<file path="config.mk">
export PLATFORM = ihp-sg13g2
export DESIGN_NAME = dram_link_sequencer_flat
export DESIGN_NICKNAME = d
export VERILOG_FILES = /design/src/rtl/dram_link_sequencer_if.sv /design/src/rtl/dram_link_sequencer.sv /design/src/flat_wrapper.sv
export SDC_FILE = /design/constraint.sdc
export NUM_CORES = 1
export LEC_CHECK = 0
export BUFFER_PORTS_ARGS = -buffer_cell sg13g2_buf_2
export CAP_MARGIN = 25
export CORE_ASPECT_RATIO = 1.75
export CORE_UTILIZATION = 50
export CTS_CLUSTER_DIAMETER = 80
export CTS_CLUSTER_SIZE = 8
export DETAILED_ROUTE_END_ITERATION = 10
export GPL_ROUTABILITY_DRIVEN = 0
export PLACE_DENSITY = 0.79
export RECOVER_POWER = 25
export SLEW_MARGIN = 20
export SYNTH_ARGS = -nofsm -noshare
export SYNTH_HDL_FRONTEND = slang
export SYNTH_SLANG_ARGS = --single-unit
</file>
<file path="constraint.sdc">
create_clock -name core_clk -period 2.55 [get_ports core_clk]
set_clock_uncertainty 0.15 [all_clocks]
set_input_delay 0.255 -clock core_clk [delete_from_list [all_inputs] [get_ports core_clk]]
set_output_delay 0.255 -clock core_clk [all_outputs]
set_load 0.005 [all_outputs]
</file>
<file path="src/rtl/dram_link_sequencer_if.sv">
// Descriptor, DRAM-model and eyeriss handshake bundle for dram_link_sequencer.
// master: sequencer side; slave: descriptor source, DRAM model and eyeriss side.
interface dram_link_sequencer_if #(
    parameter int DATA_WIDTH  = 64,
    parameter int ADDR_WIDTH  = 20,
    parameter int WORDS_WIDTH = 16,
    parameter int TYPE_WIDTH  = 3
);
    // descriptor push
    logic                   desc_valid;
    logic                   desc_ready;
    logic                   desc_dir;
    logic [TYPE_WIDTH-1:0]  desc_type;
    logic [ADDR_WIDTH-1:0]  desc_base;
    logic [WORDS_WIDTH-1:0] desc_words;
    // DRAM model port
    logic                   mem_re;
    logic [ADDR_WIDTH-1:0]  mem_raddr;
    logic [DATA_WIDTH-1:0]  mem_rdata;
    logic                   mem_we;
    logic [ADDR_WIDTH-1:0]  mem_waddr;
    logic [DATA_WIDTH-1:0]  mem_wdata;
    // eyeriss pins
    logic [WORDS_WIDTH-1:0] words_num;
    logic [TYPE_WIDTH-1:0]  transfer_type;
    logic                   start_forward;
    logic                   start_backward;
    logic                   re_from_dram;
    logic [DATA_WIDTH-1:0]  rdata_from_dram;
    logic                   valid_from_dram;
    logic                   we_to_dram;
    logic [DATA_WIDTH-1:0]  wdata_to_dram;
    logic                   transfer_done;

    modport master (
        input  desc_valid, desc_dir, desc_type, desc_base, desc_words,
        input  mem_rdata,
        input  re_from_dram, we_to_dram, wdata_to_dram, transfer_done,
        output desc_ready,
        output mem_re, mem_raddr, mem_we, mem_waddr, mem_wdata,
        output words_num, transfer_type, start_forward, start_backward,
        output rdata_from_dram, valid_from_dram
    );

    modport slave (
        output desc_valid, desc_dir, desc_type, desc_base, desc_words,
        output mem_rdata,
        output re_from_dram, we_to_dram, wdata_to_dram, transfer_done,
        input  desc_ready,
        input  mem_re, mem_raddr, mem_we, mem_waddr, mem_wdata,
        input  words_num, transfer_type, start_forward, start_backward,
        input  rdata_from_dram, valid_from_dram
    );
endinterface

</file>
<file path="src/rtl/dram_link_sequencer.sv">
// DRAM-side transfer sequencer: queues descriptors and drives the eyeriss
// forward/backward handshake against a 1-cycle-read DRAM model port.
// Ports: core_clk, reset (sync, active-high), bus (master modport: descriptor
// push, DRAM model port, eyeriss pins), busy, desc_done_cnt, err (sticky).
// Optional: define DRAM_LINK_CHECKSUM_EN to add the 32-bit checksum output.
module dram_link_sequencer #(
    parameter int DATA_WIDTH  = 64,
    parameter int ADDR_WIDTH  = 20,
    parameter int WORDS_WIDTH = 16,
    parameter int TYPE_WIDTH  = 3,
    parameter int DESC_DEPTH  = 8,
    parameter int TIMEOUT     = 4096
) (
    input  logic                  core_clk,
    input  logic                  reset,
    dram_link_sequencer_if.master bus,
    output logic                  busy,
    output logic [15:0]           desc_done_cnt,
    output logic                  err
`ifdef DRAM_LINK_CHECKSUM_EN
    ,
    output logic [31:0]           checksum
`endif
);

    localparam int PTR_W  = $clog2(DESC_DEPTH);
    localparam int DESC_W = 1 + TYPE_WIDTH + ADDR_WIDTH + WORDS_WIDTH;
    localparam int WD_W   = (TIMEOUT > 1) ? $clog2(TIMEOUT) : 1;

    typedef enum logic [2:0] {
        S_IDLE,
        S_LAUNCH,
        S_FWD,
        S_BWD,
        S_WAIT_DONE
    } state_t;

    state_t state;

    logic [DESC_W-1:0]      fifo_mem [DESC_DEPTH];
    logic [PTR_W:0]         wr_ptr;
    logic [PTR_W:0]         rd_ptr;
    logic                   fifo_empty;
    logic                   fifo_full;
    logic                   push;
    logic                   pop;

    logic                   head_dir;
    logic [TYPE_WIDTH-1:0]  head_type;
    logic [ADDR_WIDTH-1:0]  head_base;
    logic [WORDS_WIDTH-1:0] head_words;

    logic                   cur_dir;
    logic [ADDR_WIDTH-1:0]  cur_base;
    logic [WORDS_WIDTH-1:0] cur_words;
    logic [WORDS_WIDTH-1:0] idx;
    logic [ADDR_WIDTH-1:0]  cur_addr;

    logic [WORDS_WIDTH-1:0] words_num_q;
    logic [TYPE_WIDTH-1:0]  type_q;
    logic                   start_fwd_q;
    logic                   start_bwd_q;
    logic                   valid_q;

    logic [WD_W-1:0]        wd_cnt;
    logic                   wd_active;
    logic                   wd_fire;
    logic                   activity;
    logic                   rd_fire;
    logic                   wr_fire;
    logic                   last_word;
    logic                   overrun;
    logic                   retire;

    // ---------------- descriptor FIFO ----------------
    assign fifo_empty = (wr_ptr == rd_ptr);
    assign fifo_full  = (wr_ptr[PTR_W] != rd_ptr[PTR_W]) &&
                        (wr_ptr[PTR_W-1:0] == rd_ptr[PTR_W-1:0]);
    assign pop        = (state == S_IDLE) && !fifo_empty;
    // a pop in the same cycle frees the slot a full FIFO needs
    assign bus.desc_ready = !fifo_full || pop;
    assign push       = bus.desc_valid && bus.desc_ready;

    assign {head_dir, head_type, head_base, head_words} =
        fifo_mem[rd_ptr[PTR_W-1:0]];

    always_ff @(posedge core_clk) begin
        if (push)
            fifo_mem[wr_ptr[PTR_W-1:0]] <= {bus.desc_dir, bus.desc_type,
                                            bus.desc_base, bus.desc_words};
    end

    always_ff @(posedge core_clk) begin
        if (reset) begin
            wr_ptr <= '0;
            rd_ptr <= '0;
        end else begin
            if (push)
                wr_ptr <= wr_ptr + (PTR_W+1)'(1);
            if (pop)
                rd_ptr <= rd_ptr + (PTR_W+1)'(1);
        end
    end

    // ---------------- transfer datapath ----------------
    assign cur_addr  = cur_base + ADDR_WIDTH'(idx);
    assign last_word = (idx == cur_words - WORDS_WIDTH'(1));
    assign rd_fire   = (state == S_FWD) && bus.re_from_dram &&
                       (idx < cur_words);
    assign wr_fire   = (state == S_BWD) && bus.we_to_dram &&
                       (idx < cur_words);
    // in WAIT_DONE every word has been moved, so any further strobe overruns
    assign overrun   = (state == S_WAIT_DONE) &&
                       (cur_dir ? bus.we_to_dram : bus.re_from_dram);
    assign activity  = bus.re_from_dram || bus.we_to_dram ||
                       bus.transfer_done;
    assign wd_active = (state == S_FWD) || (state == S_BWD) ||
                       (state == S_WAIT_DONE);

    generate
        if (TIMEOUT == 0) begin : g_no_wd
            assign wd_fire = 1'b0;
        end else begin : g_wd
            assign wd_fire = wd_active && !activity &&
                             (wd_cnt == WD_W'(TIMEOUT - 1));
        end
    endgenerate

    // a final backward word and transfer_done may share a cycle
    assign retire = wd_fire ||
                    ((state == S_WAIT_DONE) && bus.transfer_done) ||
                    (wr_fire && last_word && bus.transfer_done);

    assign bus.mem_re          = rd_fire;
    assign bus.mem_raddr       = cur_addr;
    assign bus.mem_we          = wr_fire;
    assign bus.mem_waddr       = cur_addr;
    assign bus.mem_wdata       = wr_fire ? bus.wdata_to_dram : '0;
    assign bus.valid_from_dram = valid_q;
    assign bus.rdata_from_dram = valid_q ? bus.mem_rdata : '0;
    assign bus.words_num       = words_num_q;
    assign bus.transfer_type   = type_q;
    assign bus.start_forward   = start_fwd_q;
    assign bus.start_backward  = start_bwd_q;

    assign busy = (state != S_IDLE) || !fifo_empty;

    // ---------------- sequencer FSM ----------------
    always_ff @(posedge core_clk) begin
        if (reset) begin
            state         <= S_IDLE;
            cur_dir       <= 1'b0;
            cur_base      <= '0;
            cur_words     <= '0;
            idx           <= '0;
            words_num_q   <= '0;
            type_q        <= '0;
            start_fwd_q   <= 1'b0;
            start_bwd_q   <= 1'b0;
            valid_q       <= 1'b0;
            wd_cnt        <= '0;
            desc_done_cnt <= '0;
            err           <= 1'b0;
        end else begin
            start_fwd_q <= 1'b0;
            start_bwd_q <= 1'b0;
            valid_q     <= rd_fire;

            if (wd_active && !activity)
                wd_cnt <= wd_cnt + WD_W'(1);
            else
                wd_cnt <= '0;

            if (overrun || wd_fire)
                err <= 1'b1;

            unique case (state)
                S_IDLE: begin
                    if (pop) begin
                        if (head_words == '0) begin
                            desc_done_cnt <= desc_done_cnt + 16'd1;
                        end else begin
                            cur_dir     <= head_dir;
                            cur_base    <= head_base;
                            cur_words   <= head_words;
                            idx         <= '0;
                            words_num_q <= head_words;
                            type_q      <= head_type;
                            start_fwd_q <= !head_dir;
                            start_bwd_q <= head_dir;
                            state       <= S_LAUNCH;
                        end
                    end
                end
                S_LAUNCH: begin
                    state <= cur_dir ? S_BWD : S_FWD;
                end
                S_FWD: begin
                    if (rd_fire) begin
                        idx <= idx + WORDS_WIDTH'(1);
                        if (last_word)
                            state <= S_WAIT_DONE;
                    end
                end
                S_BWD: begin
                    if (wr_fire) begin
                        idx <= idx + WORDS_WIDTH'(1);
                        if (last_word)
                            state <= S_WAIT_DONE;
                    end
                end
                S_WAIT_DONE: begin
                    state <= S_WAIT_DONE;
                end
                default: begin
                    state <= S_IDLE;
                end
            endcase

            // retire overrides the per-state next state above
            if (retire) begin
                desc_done_cnt <= desc_done_cnt + 16'd1;
                words_num_q   <= '0;
                type_q        <= '0;
                state         <= S_IDLE;
            end
        end
    end

`ifdef DRAM_LINK_CHECKSUM_EN
    logic [31:0] csum_q;

    // cleared on the launch edge, frozen after retire until the next launch
    always_ff @(posedge core_clk) begin
        if (reset)
            csum_q <= '0;
        else if (pop && (head_words != '0))
            csum_q <= '0;
        else if (valid_q)
            csum_q <= csum_q + bus.mem_rdata[31:0];
        else if (wr_fire)
            csum_q <= csum_q + bus.wdata_to_dram[31:0];
    end

    assign checksum = csum_q;
`else
    // no checksum state in this build
`endif

endmodule
</file>
<file path="src/flat_wrapper.sv">
// flat-port wrapper written by rule: the top's interface ports become plain ports
module dram_link_sequencer_flat 
#(
    parameter int DATA_WIDTH  = 64,
    parameter int ADDR_WIDTH  = 20,
    parameter int WORDS_WIDTH = 16,
    parameter int TYPE_WIDTH  = 3,
    parameter int DESC_DEPTH  = 8,
    parameter int TIMEOUT     = 4096
)
  (core_clk, reset, busy, desc_done_cnt, err, bus_desc_valid, bus_desc_dir, bus_desc_type, bus_desc_base, bus_desc_words, bus_mem_rdata, bus_re_from_dram, bus_we_to_dram, bus_wdata_to_dram, bus_transfer_done, bus_desc_ready, bus_mem_re, bus_mem_raddr, bus_mem_we, bus_mem_waddr, bus_mem_wdata, bus_words_num, bus_transfer_type, bus_start_forward, bus_start_backward, bus_rdata_from_dram, bus_valid_from_dram);
  dram_link_sequencer_if #(.DATA_WIDTH(DATA_WIDTH), .ADDR_WIDTH(ADDR_WIDTH), .WORDS_WIDTH(WORDS_WIDTH), .TYPE_WIDTH(TYPE_WIDTH)) bus_i ();
  input  logic core_clk;
  input  logic reset;
  output logic busy;
  output logic [15:0] desc_done_cnt;
  output logic err;
  input wire logic [$bits(bus_i.desc_valid)-1:0] bus_desc_valid;
  input wire logic [$bits(bus_i.desc_dir)-1:0] bus_desc_dir;
  input wire logic [$bits(bus_i.desc_type)-1:0] bus_desc_type;
  input wire logic [$bits(bus_i.desc_base)-1:0] bus_desc_base;
  input wire logic [$bits(bus_i.desc_words)-1:0] bus_desc_words;
  input wire logic [$bits(bus_i.mem_rdata)-1:0] bus_mem_rdata;
  input wire logic [$bits(bus_i.re_from_dram)-1:0] bus_re_from_dram;
  input wire logic [$bits(bus_i.we_to_dram)-1:0] bus_we_to_dram;
  input wire logic [$bits(bus_i.wdata_to_dram)-1:0] bus_wdata_to_dram;
  input wire logic [$bits(bus_i.transfer_done)-1:0] bus_transfer_done;
  output wire logic [$bits(bus_i.desc_ready)-1:0] bus_desc_ready;
  output wire logic [$bits(bus_i.mem_re)-1:0] bus_mem_re;
  output wire logic [$bits(bus_i.mem_raddr)-1:0] bus_mem_raddr;
  output wire logic [$bits(bus_i.mem_we)-1:0] bus_mem_we;
  output wire logic [$bits(bus_i.mem_waddr)-1:0] bus_mem_waddr;
  output wire logic [$bits(bus_i.mem_wdata)-1:0] bus_mem_wdata;
  output wire logic [$bits(bus_i.words_num)-1:0] bus_words_num;
  output wire logic [$bits(bus_i.transfer_type)-1:0] bus_transfer_type;
  output wire logic [$bits(bus_i.start_forward)-1:0] bus_start_forward;
  output wire logic [$bits(bus_i.start_backward)-1:0] bus_start_backward;
  output wire logic [$bits(bus_i.rdata_from_dram)-1:0] bus_rdata_from_dram;
  output wire logic [$bits(bus_i.valid_from_dram)-1:0] bus_valid_from_dram;
  assign bus_i.desc_valid = bus_desc_valid;
  assign bus_i.desc_dir = bus_desc_dir;
  assign bus_i.desc_type = bus_desc_type;
  assign bus_i.desc_base = bus_desc_base;
  assign bus_i.desc_words = bus_desc_words;
  assign bus_i.mem_rdata = bus_mem_rdata;
  assign bus_i.re_from_dram = bus_re_from_dram;
  assign bus_i.we_to_dram = bus_we_to_dram;
  assign bus_i.wdata_to_dram = bus_wdata_to_dram;
  assign bus_i.transfer_done = bus_transfer_done;
  assign bus_desc_ready = bus_i.desc_ready;
  assign bus_mem_re = bus_i.mem_re;
  assign bus_mem_raddr = bus_i.mem_raddr;
  assign bus_mem_we = bus_i.mem_we;
  assign bus_mem_waddr = bus_i.mem_waddr;
  assign bus_mem_wdata = bus_i.mem_wdata;
  assign bus_words_num = bus_i.words_num;
  assign bus_transfer_type = bus_i.transfer_type;
  assign bus_start_forward = bus_i.start_forward;
  assign bus_start_backward = bus_i.start_backward;
  assign bus_rdata_from_dram = bus_i.rdata_from_dram;
  assign bus_valid_from_dram = bus_i.valid_from_dram;
  dram_link_sequencer #(.DATA_WIDTH(DATA_WIDTH), .ADDR_WIDTH(ADDR_WIDTH), .WORDS_WIDTH(WORDS_WIDTH), .TYPE_WIDTH(TYPE_WIDTH), .DESC_DEPTH(DESC_DEPTH), .TIMEOUT(TIMEOUT)) u_core (.core_clk(core_clk), .reset(reset), .bus(bus_i), .busy(busy), .desc_done_cnt(desc_done_cnt), .err(err));
endmodule
</file>
# ---- Word-level counts from Yosys, hierarchy flattened
# Memories as Yosys holds them, arrays and structs flattened. A register that Yosys moved wholly into a read port is not among the register bits.
# Index checks and enable logic that the tools add are counted.
dict set report word_totals {
  reg_bits 115
  mem_count 1
  output_inout_bits 211
  mem_bits_rw 320
  inputBits 174
}
dict set report classes {
  reduce_logical 40
  n_eq_ne 13
  add_sub_neg 7
  mux 23
  magnitude_cmp 1
  n_bitwise 4
}
# name depth width rd rd_ports_with_merged_regs write_ports line
set mem_list {}
lappend mem_list {u_core.fifo_mem 8 40 1 1 1 dram_link_sequencer.sv:40} ;# logic [DESC_W-1:0] fifo_mem [DESC_DEPTH];
# op n
set op_table {}
lappend op_table {{16-bit two-way mux} 8}
lappend op_table {{64-bit two-way mux} 2}
lappend op_table {{16-bit one-hot mux with 3 select lines} 1}
lappend op_table {{16-bit by 1-bit adder with 16-bit output, second input constant} 2}
lappend op_table {{3-bit two-way mux} 7}
lappend op_table {{20-bit by 16-bit adder with 20-bit output} 1}
lappend op_table {{16-bit equality test} 1}
lappend op_table {{16-bit zero test} 1}
lappend op_table {{16-bit < comparator} 1}
lappend op_table {{16-bit by 1-bit subtractor with 16-bit output, second input constant} 1}
lappend op_table {{3-bit one-hot mux with 5 select lines} 1}
lappend op_table {{1-bit logical AND} 13}
lappend op_table {{12-bit by 1-bit adder with 12-bit output, second input constant} 1}
lappend op_table {{12-bit equality test, second input constant} 1}
lappend op_table {{1-bit logical OR} 9}
lappend op_table {{4-bit by 1-bit adder with 4-bit output, second input constant} 2}
lappend op_table {{3-bit by 2-bit equality test with 1-bit output, second input constant} 2}
lappend op_table {{2-bit by 1-bit != test with 1-bit output, second input constant} 3}
lappend op_table {{3-bit AND reduction} 2}
lappend op_table {{2-bit nonzero test} 3}
lappend op_table {{3-bit nonzero test} 2}
lappend op_table {{5-bit AND reduction} 1}
lappend op_table {{4-bit equality test} 1}
lappend op_table {{1-bit zero test} 4}
lappend op_table {{other kinds (11)} 18}

# ---- Depth between registers and ports, before layout
# Gate-level depths: netlist of the first run.
dict set report depth {
  ltp_word 9
  ltp_mapped 16
}

# ---- Worst setup path after synthesis of the first run
# Ideal clock, no wire load.
dict set report synth_path {
  kind {register to register}
  from {register u_core.cur_words[0]}
  to {register u_core.desc_done_cnt[7]}
  synth_period_minus_slack_ns 2.266
  stages_incl_launch_ff 16
  t_arrival_ns 1.994
  path_slack_ns 0.284
  setup_time_ns 0.123
  cell_sequence {dfrbpq_1 > buf_8 > or4_1 > buf_4 > or4_1 > buf_4 > nor4_2 > nor2b_2 > mux2_2 > o21ai_1 > nor4_2 > a221oi_1 > buf_8 > buf_16 > nor3_2 > mux2_2}
}
dict set report synth_between {
  elab_chain_len 7
}
# element line
set synth_rtl {}
lappend synth_rtl {{from (decl)} dram_link_sequencer.sv:55} ;# logic [WORDS_WIDTH-1:0] cur_words;
lappend synth_rtl {{from (signal assigned)} dram_link_sequencer.sv:185} ;# cur_words <= head_words;
lappend synth_rtl {{16-bit by 1-bit subtractor with 16-bit output or 16-bit < comparator (tied branches)} {dram_link_sequencer.sv:107, dram_link_sequencer.sv:111}}
lappend synth_rtl {{16-bit equality test or 1-bit logical AND (tied branches)} {dram_link_sequencer.sv:107, dram_link_sequencer.sv:110}}
lappend synth_rtl {{1-bit logical AND (*) (2 in a row)} dram_link_sequencer.sv:132} ;# (wr_fire && last_word && bus.transfer_done);
lappend synth_rtl {{1-bit logical OR (*)} dram_link_sequencer.sv:131} ;# ((state == S_WAIT_DONE) && bus.transfer_done) ||
lappend synth_rtl {{2-bit nonzero test (no source line)} -}
lappend synth_rtl {{3-bit AND reduction (no source line)} -}
lappend synth_rtl {{to (signal assigned)} dram_link_sequencer.sv:181} ;# desc_done_cnt <= desc_done_cnt + 16'd1;
lappend synth_rtl {{to (signal assigned)} dram_link_sequencer.sv:222} ;# desc_done_cnt <= desc_done_cnt + 16'd1;
lappend synth_rtl {{to (decl)} dram_link_sequencer.sv:18} ;# output logic [15:0] desc_done_cnt,
# Every way passes the cells marked *; elsewhere a longest branch is shown, timed or not.
# A chain may end at the register's enable or synchronous reset.

# ---- Final worst setup path of the first run
dict set report layout_path {
  from {register u_core.idx[6]}
  to {output port bus_mem_wdata[43]}
}
dict set report layout_between {
  elab_chain_len 3
}
# element line
set layout_rtl {}
lappend layout_rtl {{from (decl)} dram_link_sequencer.sv:56} ;# logic [WORDS_WIDTH-1:0] idx;
lappend layout_rtl {{from (signal assigned)} dram_link_sequencer.sv:200} ;# idx <= idx + WORDS_WIDTH'(1);
lappend layout_rtl {{from (signal assigned)} dram_link_sequencer.sv:207} ;# idx <= idx + WORDS_WIDTH'(1);
lappend layout_rtl {{16-bit < comparator} dram_link_sequencer.sv:111} ;# (idx < cur_words);
lappend layout_rtl {{1-bit logical AND} dram_link_sequencer.sv:110} ;# assign wr_fire = (state == S_BWD) && bus.we_to_dram &&
lappend layout_rtl {{64-bit two-way mux} dram_link_sequencer.sv:138} ;# assign bus.mem_wdata = wr_fire ? bus.wdata_to_dram : '0;
lappend layout_rtl {{to (decl)} flat_wrapper.sv:33} ;# output wire logic [$bits(bus_i.mem_wdata)-1:0] bus_mem_wdata;
# No other way between the ends.

==> results of run 1 <==
[metal layers]
metal	wire length (µm)	share of wire [%]
Metal5	4	0.0044
Metal4	5260	5.8
Metal3	37300	41
Metal2	48000	53
[area by class of cell]
type	instances	area [µm²]
Fill cell	3981	31100
Sequential cell	438	21500
Multi-Input combinational cell	1279	17600
Timing Repair Buffer	632	5470
Tie cell	438	3180
Clock buffer	67	3020
Inverter	32	180
Clock inverter	1	5.44
[repair_timing]
| item | 4_1_cts | 5_1_grt |
|---|---|---|
| hold buffers | 2 | 0 |
| gates resized for setup | 36 | 25 |
| pin swaps | 27 | 25 |
| setup endpoints to repair | 74 | 131 |
| setup buffers | 22 | 18 |
| endpoints found under the hold margin | 2 | 0 |
| gates cloned | 0 | 0 |
[worst paths after layout]
kind	slack, ns	startpoint	cells past startpoint	endpoint
setup / recovery	-0.03	u_core.idx[6]	13	bus_mem_wdata[43]
hold / removal	0.07	bus_desc_type[1]	2	u_core.fifo_mem[3][37]
setup reg to reg	0.10	u_core.idx[6]	15	u_core.desc_done_cnt[9]
hold reg to reg	0.16	u_core.fifo_mem[2][27]	1	u_core.fifo_mem[2][27]
[cell usage in the layout, fill, tap and decap left out, types with 5 or more instances in the layout]
cell / n
a21o_1: 11
a21oi_1: 62
a21oi_2: 7
a221oi_1: 7
a22oi_1: 12
and2_1: 133
and3_1: 6
and4_1: 5
buf_1: 293
buf_16: 66
buf_2: 309
buf_4: 17
buf_8: 12
dfrbpq_1: 423
dfrbpq_2: 15
inv_1: 30
mux2_1: 335
mux4_1: 80
nand2_1: 99
nand2b_1: 28
nand3_1: 23
nand3b_1: 7
nand4_1: 11
nor2_1: 140
nor2b_1: 43
nor3_1: 22
nor3_2: 9
nor4_1: 9
nor4_2: 13
o21ai_1: 98
or2_1: 12
or3_1: 5
or4_1: 12
tiehi: 438
xnor2_1: 43
xor2_1: 34
[logic make-up after synthesis]
kind of cell / after synthesis / synth area share (%)
XOR/XNOR: 77 / 2.70
multiplexers: 417 / 22.2
AO/OA/AOI/OAI: 198 / 4.66
other: 1 / 0.0176
flip-flops: 438 / 51.9
buffers and inverters: 287 / 5.92
AND/OR/NAND/NOR: 587 / 12.6
[power by group through the flow]
| stage | sequential [mW] | combinational, mW | clock, mW |
|---|---|---|---|
| global placement | 12.1 | 4.80 | 0 |
| CTS | 12.1 | 5.03 | 5.82 |
| floorplan | 11.7 | 3.75 | 0 |
| finish | 12.1 | 5.05 | 5.79 |
| detailed placement | 12.2 | 4.92 | 0 |
| global route | 12.2 | 5.52 | 6.04 |
[worst reg2reg max path: cells and delay by family (launching register included)]
kind,cells,stage delay [ns]
buffers and inverters,5,0.55
and+or+nand+nor,4,0.59
DFF,1,0.19
AOI/OAI and AO/OA,5,0.69
muxes,1,0.19
[flip-flops by register name, indices dropped and copies added (netlist names), 4 cells and up, named ones only]
signal,count
u_core.cur_base,20
u_core.cur_words,16
u_core.bus.words_num,16
u_core.idx,16
u_core.fifo_mem,320
u_core.wd_cnt,12
u_core.rd_ptr,4
u_core.wr_ptr,4
u_core.desc_done_cnt,16
==> impl_metrics.tcl, run 1 <==
set metrics [dict create \
    status "finished, violations left" \
    violations "setup timing" \
    critPathLaunchType "flop" \
    dieWidth_um 252 \
    cts_buffer_depth 3 \
    cp_max_fo 8 \
    cts_root_buffer "buf_16" \
    track_usage_pct 11.1 \
    ant_nets 0 \
    switching_share_pct 23.0 \
    crit_family "buffers and inverters" \
    p_leak_nw 2290 \
    synth-main-ff-cell "dfrbpq_1" \
    hold_class "in -> reg" \
    grt_max_degree 9 \
    grt_pass1_vias 17100 \
    rows 100 \
    whs_ns 0.0667 \
    nWellTaps 0 \
    start_util_pct 50.4 \
    ys_types 42 \
    diodes 0 \
    fin_crit_sh_pct 101 \
    grt_pass1_wl_um 134000 \
    rsz0062_at_grt "yes" \
    die_h_um 415 \
    critical_path_arrival_ns 2.18 \
    drt_first_iter_violations 1019 \
    routed-via-count 17200 \
    drv_slew 0 \
    postPlaceCellArea_um2 47500 \
    top_usage_layer "Metal2" \
    drc 0 \
    power_frac_clock_pct 25.2 \
    cp_num_buf_inv 5 \
    combinationalPowerShare_pct 22.0 \
    path_clk_slew_ns 0.02 \
    crit_chain "buf_1 > nand2b_1 > o21ai_1 > a22oi_1 > nand2_1 > a21o_1 > a221oi_1 > and4_1 > buf_4 > buf_2 > buf_2 > and2_1 > buf_2" \
    yosys.area.top_type "dfrbpq_1" \
    crit_path_max_incr_delay_ns 0.24 \
    required_ns 2.14 \
    fin_tns_setup_ns -0.504 \
    boundaryPins 385 \
    ys_top_cells_by_area "dfrbpq_1 (52%), mux2_1 (15%), mux4_1 (7.4%), buf_1 (3.2%), and2_1 (2.9%)" \
    slew-limit-headroom_pct 83.0 \
    syn_avg_cell_area_um2 20.6 \
    final_nets 3060 \
    routed_via_density 5.94 \
    clock-sinks 438 \
    setup_viol 35 \
    timing.final.ws_setup_ns -0.0350 \
    ys_seq_elements 438 \
    layout.cells.non_filler 2887 \
    cellPowerDensity_nw_per_um2 451 \
    worst_slew_pin_slew_ns 0.426 \
    cp_slowest_cell "a221oi_1" \
    synth_cells 2005 \
    dp_cells 2778 \
    max-vdd-ir-drop_mv 8.39 \
    crit_path_end_kind "output port" \
    io_buffer_count 384 \
    crit_path_frequent_cell "buf_2" \
    h-tree-depth 3 \
    layout_min_cycle_time_ns 2.58 \
    area_delta_synth_final_pct 23.1 \
    seq_power_share_pct 52.8 \
    wl_um 90500 \
    clock_latency_ns 0.29 \
    yosys.area.top_type_share_pct 51.9 \
    grt.overflow.total 0 \
    drv_fanout 0 \
    core-area_um2 82000 \
    syn_area_um2 41300 \
    p_int_mw 17.7 \
    switching_power_mw 5.28 \
    dr.pass1.iters 7 \
    synth_common_cells "dfrbpq_1 (438), mux2_1 (335), buf_1 (181), nor2_1 (143), and2_1 (133)" \
    dp_hpwl_um 72300 \
    cap_violations 0 \
    ys_warn_count 1 \
    hold_viol_final 0 \
    grt_antenna_before_repair 0 \
    ys_seq_area_share_pct 51.9 \
    final_layout_size_suffix_gt1_share_pct 16.1 \
    finalPower_mw 22.9 \
    use_metal4_pct 1.38 \
    cts_tree "built" \
    dieArea_um2 105000 \
    max_freq_ghz 0.387 \
    use_metal2_pct 28.8 \
    pre_cts_ws_ns 0.0419 \
    wl_per_cell_um 31.4 \
    synth.most_common_cell "dfrbpq_1" \
    fin_util_pct 62.1 \
    gr-usage-metal3_pct 15.7 \
    path_class "reg -> out" \
    cts_made_buffers 65 \
    finalInstanceArea_um2 50900 \
]
(Power assumes the default switching activity.)
==> run 2, diff against run 1 <==
--- a/config.mk
+++ b/config.mk
@@ -5,7 +5,7 @@
 export SDC_FILE = /design/constraint.sdc
 export NUM_CORES = 1
 export LEC_CHECK = 0
-export BUFFER_PORTS_ARGS = -buffer_cell sg13g2_buf_2
+export BUFFER_PORTS_ARGS = -buffer_cell sg13g2_buf_1
 export CAP_MARGIN = 25
 export CORE_ASPECT_RATIO = 1.75
 export CORE_UTILIZATION = 50
==> run 2 against run 1 <==
The run still ends with setup timing unresolved. Global-route usage down 0.24 points. Hold slack worse by 0.010 ns. Clock-buffer cell count down 2. Critical path depth down 1. Fmax about the same. Routed wire length down 1.6%. Largest cell class unchanged. Combinational power down 0.8%. Largest power group unchanged.
==> impl_metrics.tcl, run 2 (synthesized netlist as in run 1, its figures left out) <==
set metrics [dict create \
    status "finished, violations left" \
    violations "setup timing" \
    critPathLaunchType "flop" \
    dp_hpwl_um 70600 \
    final.fill_count 3878 \
    dp_cells 2776 \
    r2r_end "u_core.desc_done_cnt[3]" \
    r2r-start "u_core.cur_words[5]" \
    cp_max_fo 4 \
    drt_first_iter_violations 959 \
    routed-via-count 17100 \
    r2r_slack_ns 0.14 \
    clock_latency_ns 0.29 \
    ctsHoldBuffers 0 \
    drv_fanout 0 \
    slew-limit-headroom_pct 82.9 \
    cts_root_buffer "buf_16" \
    area_delta_synth_final_pct 22.2 \
    fin_crit_sh_pct 101 \
    rows 100 \
    grt_antenna_before_repair 0 \
    start_util_pct 50.4 \
    layout_min_cycle_time_ns 2.59 \
    core-area_um2 82000 \
    critical_path_arrival_ns 2.18 \
    routed_via_density 5.94 \
    boundaryPins 385 \
    wl_metal2_um 47900 \
    holdCritStartpoint "bus_re_from_dram" \
    fin_util_pct 61.6 \
    cts_buffer_depth 3 \
    dr.pass1.iters 4 \
    drc 0 \
    worst_slew_pin_slew_ns 0.429 \
    grt.overflow.total 0 \
    r2r_cells 12 \
    clock-sinks 438 \
    grt_max_degree 9 \
    wl_metal3_um 36500 \
    wl_um 89100 \
    layout.cells.non_filler 2876 \
    final_layout_size_suffix_gt1_share_pct 8.28 \
    path_class "reg -> out" \
    hold_depth 3 \
    cap_violations 0 \
    io_buffer_count 384 \
    track_usage_pct 10.8 \
    finalPower_mw 22.8 \
    drv_slew 0 \
    setup_viol 4 \
    cts_tree "built" \
    grt_pass1_wl_um 132000 \
    h-tree-depth 3 \
    ant_nets 0 \
    dieArea_um2 105000 \
    path_clk_slew_ns 0.03 \
    die_h_um 415 \
    nWellTaps 0 \
    timing.final.ws_setup_ns -0.0355 \
    cellPowerDensity_nw_per_um2 451 \
    dieWidth_um 252 \
    p_leak_nw 2320 \
    crit_path_end_kind "output port" \
    diodes 0 \
    grt_pass1_vias 17100 \
    cts_made_buffers 64 \
    rsz0062_at_grt "yes" \
    whs_ns 0.0563 \
    hold_viol_final 0 \
    wl_metal4_um 4680 \
    pre_cts_ws_ns -0.00341 \
    max-vdd-ir-drop_mv 29.3 \
    layout_commonest_cell "buf_1" \
    final_nets 3050 \
    hold_path_end "u_core.bus.valid_from_dram" \
    final_cell_mix "buf_1 (506), tiehi (438), dfrbpq_1 (425)" \
    largest_register_ffs 320 \
    hold_class "in -> reg" \
    required_ns 2.14 \
    max_freq_ghz 0.387 \
    wl_per_cell_um 31.0 \
]
run 2: changes by cell type in the layout (fill, tap and decap cells not counted), sizes merged:
cell	delta
buf	-9
dlygate4sd3	-2
run 2: what timing repair did:
item                       4_1_cts  5_1_grt
setup endpoints to repair       68      108
resized for setup               34       93
cloned                           0        0
pin swaps                       18       26
setup buffers                   20       22
run 2: worst max-delay path by stage:
stage                              startpoint                       to  depth (start not counted)
after floorplan           u_core.cur_words[0]  u_core.desc_done_cnt[7]                         15
after global placement    u_core.cur_words[0]  u_core.desc_done_cnt[3]                         12
after detailed placement  u_core.cur_words[2]  u_core.desc_done_cnt[3]                         12
after CTS                       u_core.idx[2]        bus_mem_waddr[17]                         12
after global routing            u_core.idx[2]        bus_mem_waddr[17]                         12
final                           u_core.idx[2]        bus_mem_raddr[17]                         12
run 2: through the flow:
stage / cell area (µm²) / setup TNS [ns]
4_1_cts: 50000 / -0.0925
3_5_place_dp: 46700 / -0.00341
3_3_place_gp: 46700 / 0
6_report: 50500 / -0.0961
2_1_floorplan: 44500 / 0
5_1_grt: 50500 / -8.94
run 2: cell type report:
class                   count  area (µm²)  area share (%)
clock inverters             1        7.26          0.0144
inverters                  32         176           0.348
tie cells                 438        3180            6.29
repair buffers            623        5180            10.2
clock buffers              65        2950            5.84
flip-flops and latches    438       21500            42.5
multi-input cells        1279       17500            34.7
run 2: metal layers:
metal	global-route usage, %	part of all wire [%]
Metal2	28.2	54
Metal3	15.3	41
Metal4	1.42	5.3
Metal5	0	0.016
run 2: power breakdown:
part	total, mW	internal [mW]	switching (mW)
logic	5.01	2.46	2.54
registers	12.1	11.4	0.725
clock network	5.67	3.70	1.97
total	22.8	17.5	5.23
run 2: critical path, cell delays in order, from the launching register on:
cell and delay [ns]:
dfrbpq_2 0.20, a22oi_1 0.09, o21ai_1 0.18, a221oi_1 0.14, or4_1 0.25, a21oi_2 0.10
a22oi_1 0.08, buf_4 0.10, o21ai_1 0.14, a21o_1 0.19, a22oi_1 0.09, or4_1 0.24
buf_2 0.09
==> run 3, diff against run 2 <==
--- a/config.mk
+++ b/config.mk
@@ -8,12 +8,13 @@
 export BUFFER_PORTS_ARGS = -buffer_cell sg13g2_buf_1
 export CAP_MARGIN = 25
 export CORE_ASPECT_RATIO = 1.75
-export CORE_UTILIZATION = 50
+export CORE_UTILIZATION = 55
 export CTS_CLUSTER_DIAMETER = 80
 export CTS_CLUSTER_SIZE = 8
 export DETAILED_ROUTE_END_ITERATION = 10
 export GPL_ROUTABILITY_DRIVEN = 0
-export PLACE_DENSITY = 0.79
+export MAX_ROUTING_LAYER = Metal4
+export PLACE_DENSITY = 0.85
 export RECOVER_POWER = 25
 export SLEW_MARGIN = 20
 export SYNTH_ARGS = -nofsm -noshare
==> run 3 against run 2 <==
The run still ends with setup timing unresolved. Non-clock buffer count is 1 lower. Combinational power hardly changed. Clock power hardly changed. Sequential power hardly changed. Fmax is 0.35% higher. Die area is 8.1% lower. First-iteration DRC count is 10% higher. Flip-flop and latch count stayed put. Routed wire length is 0.62% lower. Clock-buffer cell count stayed put. Register-to-register slack worse by 0.07 ns. Cell count hardly changed. Highest routed layer is now Metal4.
==> impl_metrics.tcl, run 3 (synthesized netlist as in run 1, its figures left out) <==
set metrics [dict create \
    dieWidth_um 242 \
    wl_per_cell_um 30.8 \
    cap_violations 0 \
    grt_pass1_wl_um 130000 \
    r2r_cells 14 \
    dp_hpwl_um 69600 \
    drv_slew 0 \
    routed_via_density 6.00 \
    holdCritStartpoint "bus_desc_words[5]" \
    dieArea_um2 96300 \
    critical_path_arrival_ns 2.17 \
    hold_class "in -> reg" \
    p_leak_nw 1870 \
    seq_power_share_pct 53.2 \
    largest_register_ffs 320 \
    slew-limit-headroom_pct 82.2 \
    required_ns 2.14 \
    ant_nets 0 \
    h-tree-depth 3 \
    hold_path_end "u_core.fifo_mem[2][5]" \
    core-area_um2 74300 \
    cts_root_buffer "buf_16" \
    area_delta_synth_final_pct 22.0 \
    grt_antenna_before_repair 2 \
    status "finished, violations left" \
    layout_min_cycle_time_ns 2.58 \
    r2r_end "u_core.desc_done_cnt[15]" \
    clock_latency_ns 0.29 \
    power_frac_clock_pct 24.9 \
    nWellTaps 0 \
    hold_viol_final 0 \
    crit_path_max_incr_delay_ns 0.26 \
    drt_first_iter_violations 1056 \
    grt_max_degree 9 \
    cp_max_fo 5 \
    final_nets 3049 \
    layout_commonest_cell "buf_1" \
    die_h_um 398 \
    track_usage_pct 16.0 \
    dr.pass1.iters 4 \
    path_class "reg -> out" \
    critPathLaunchType "flop" \
    io_buffer_count 384 \
    fin_crit_sh_pct 101 \
    max-vdd-ir-drop_mv 13.4 \
    r2r-start "u_core.cur_words[0]" \
    boundaryPins 385 \
    cts_tree "built" \
    drc 0 \
    path_clk_slew_ns 0.02 \
    drv_fanout 0 \
    dp_cells 2774 \
    grt_pass1_vias 17100 \
    clock-sinks 438 \
    grt.overflow.total 0 \
    final.fill_count 3156 \
    final_cell_mix "buf_1 (543), tiehi (438), dfrbpq_1 (427)" \
    pre_cts_ws_ns -0.0306 \
    hold_depth 2 \
    switching_share_pct 23.0 \
    crit_chain "a22oi_1 > buf_1 > a21oi_1 > a21oi_1 > or4_1 > o21ai_1 > nand3_1 > nand3_1 > buf_4 > buf_8 > a21o_2 > a22oi_1 > or4_1 > buf_2" \
    multi_input_area_um2 17600 \
    crit_path_end_kind "output port" \
    cts_buffer_depth 3 \
    cts_made_buffers 64 \
    violations "setup timing" \
    cellPowerDensity_nw_per_um2 451 \
    combinationalPowerShare_pct 21.9 \
    setup_viol 8 \
    rsz0062_at_grt "yes" \
    routed-via-count 17300 \
    start_util_pct 55.7 \
    final_layout_size_suffix_gt1_share_pct 6.99 \
    cp_slowest_cell "or4_1" \
    wl_um 88500 \
    rows 95 \
    timing.final.ws_setup_ns -0.0264 \
    worst_slew_pin_slew_ns 0.446 \
    layout.cells.non_filler 2877 \
    switching_power_mw 5.24 \
    p_int_mw 17.5 \
    max_freq_ghz 0.388 \
    regArea_um2 21500 \
    r2r_slack_ns 0.07 \
]
-- run 3: critical path, delay by kind of cell (launching register included) --
kind / cells / cell delay, ns
flip-flops: 1 / 0.21
buffers and inverters: 4 / 0.38
AND/OR/NAND/NOR: 4 / 0.71
AO/OA/AOI/OAI: 6 / 0.58
-- run 3: layout make-up --
class	instances	share of cell area, %
flip-flops and latches	438	42.6
inverters	32	0.349
repair buffers	622	10.0
diodes	2	0.0216
clock inverters	1	0.0144
tie cells	438	6.30
multi-input cells	1279	34.8
clock buffers	65	5.85
-- run 3: power groups by stage --
stage / Combinational [mW] / Clock, mW / Sequential, mW
floorplan: 3.75 / 0 / 11.7
global placement: 4.58 / 0 / 12.1
detailed placement: 4.72 / 0 / 12.2
CTS: 4.85 / 5.68 / 12.1
global route: 5.43 / 5.92 / 12.2
finish: 4.98 / 5.67 / 12.1
-- run 3: how the worst max path moves through the flow --
| stage | start | end | slack, ns | cells after the start |
|---|---|---|---|---|
| 3_3_place_gp | u_core.cur_base[2] | bus_mem_raddr[19] | 0.10 | 12 |
| 6_report | u_core.idx[5] | bus_mem_waddr[16] | -0.03 | 14 |
| 2_1_floorplan | u_core.cur_words[0] | u_core.desc_done_cnt[7] | 0.28 | 15 |
| 3_5_place_dp | u_core.cur_base[3] | bus_mem_raddr[19] | -0.03 | 12 |
| 5_1_grt | u_core.cur_base[2] | bus_mem_waddr[16] | -0.21 | 14 |
| 4_1_cts | u_core.cur_base[2] | bus_mem_waddr[18] | -0.04 | 12 |
-- run 3: layer usage --
metal / global-route usage (%) / routed length [µm] / vias to the layer above
Metal1: - / - / 8616
Metal2: 30.4 / 47100 / 7951
Metal3: 16.1 / 36000 / 687
Metal4: 1.33 / 5400 / 0
Metal5: - / 0 / -
-- run 3: per-stage QoR --
step | cell area (µm²) | utilization (%) | power [mW] | setup TNS (ns) | hold slack [ns]
global route | 50400 | 67.9 | 23.6 | -9.22 | 0.0501
floorplan | 44500 | - | 15.5 | 0 | 0.133
finish | 50400 | 67.9 | 22.7 | -0.118 | 0.114
CTS | 50100 | 67.4 | 22.6 | -0.277 | 0.0629
global placement | 46800 | 63.1 | 16.6 | 0 | 0.142
detailed placement | 46800 | 63.1 | 16.9 | -0.0611 | 0.153
-- run 3: what timing repair did --
item | 4_1_cts | 5_1_grt
resized for setup | 39 | 35
cloned | 0 | 0
hold buffers | 1 | 0
setup buffers | 18 | 17
endpoints found under the hold margin | 1 | 0
pin swaps | 22 | 36
setup endpoints to repair | 74 | 127
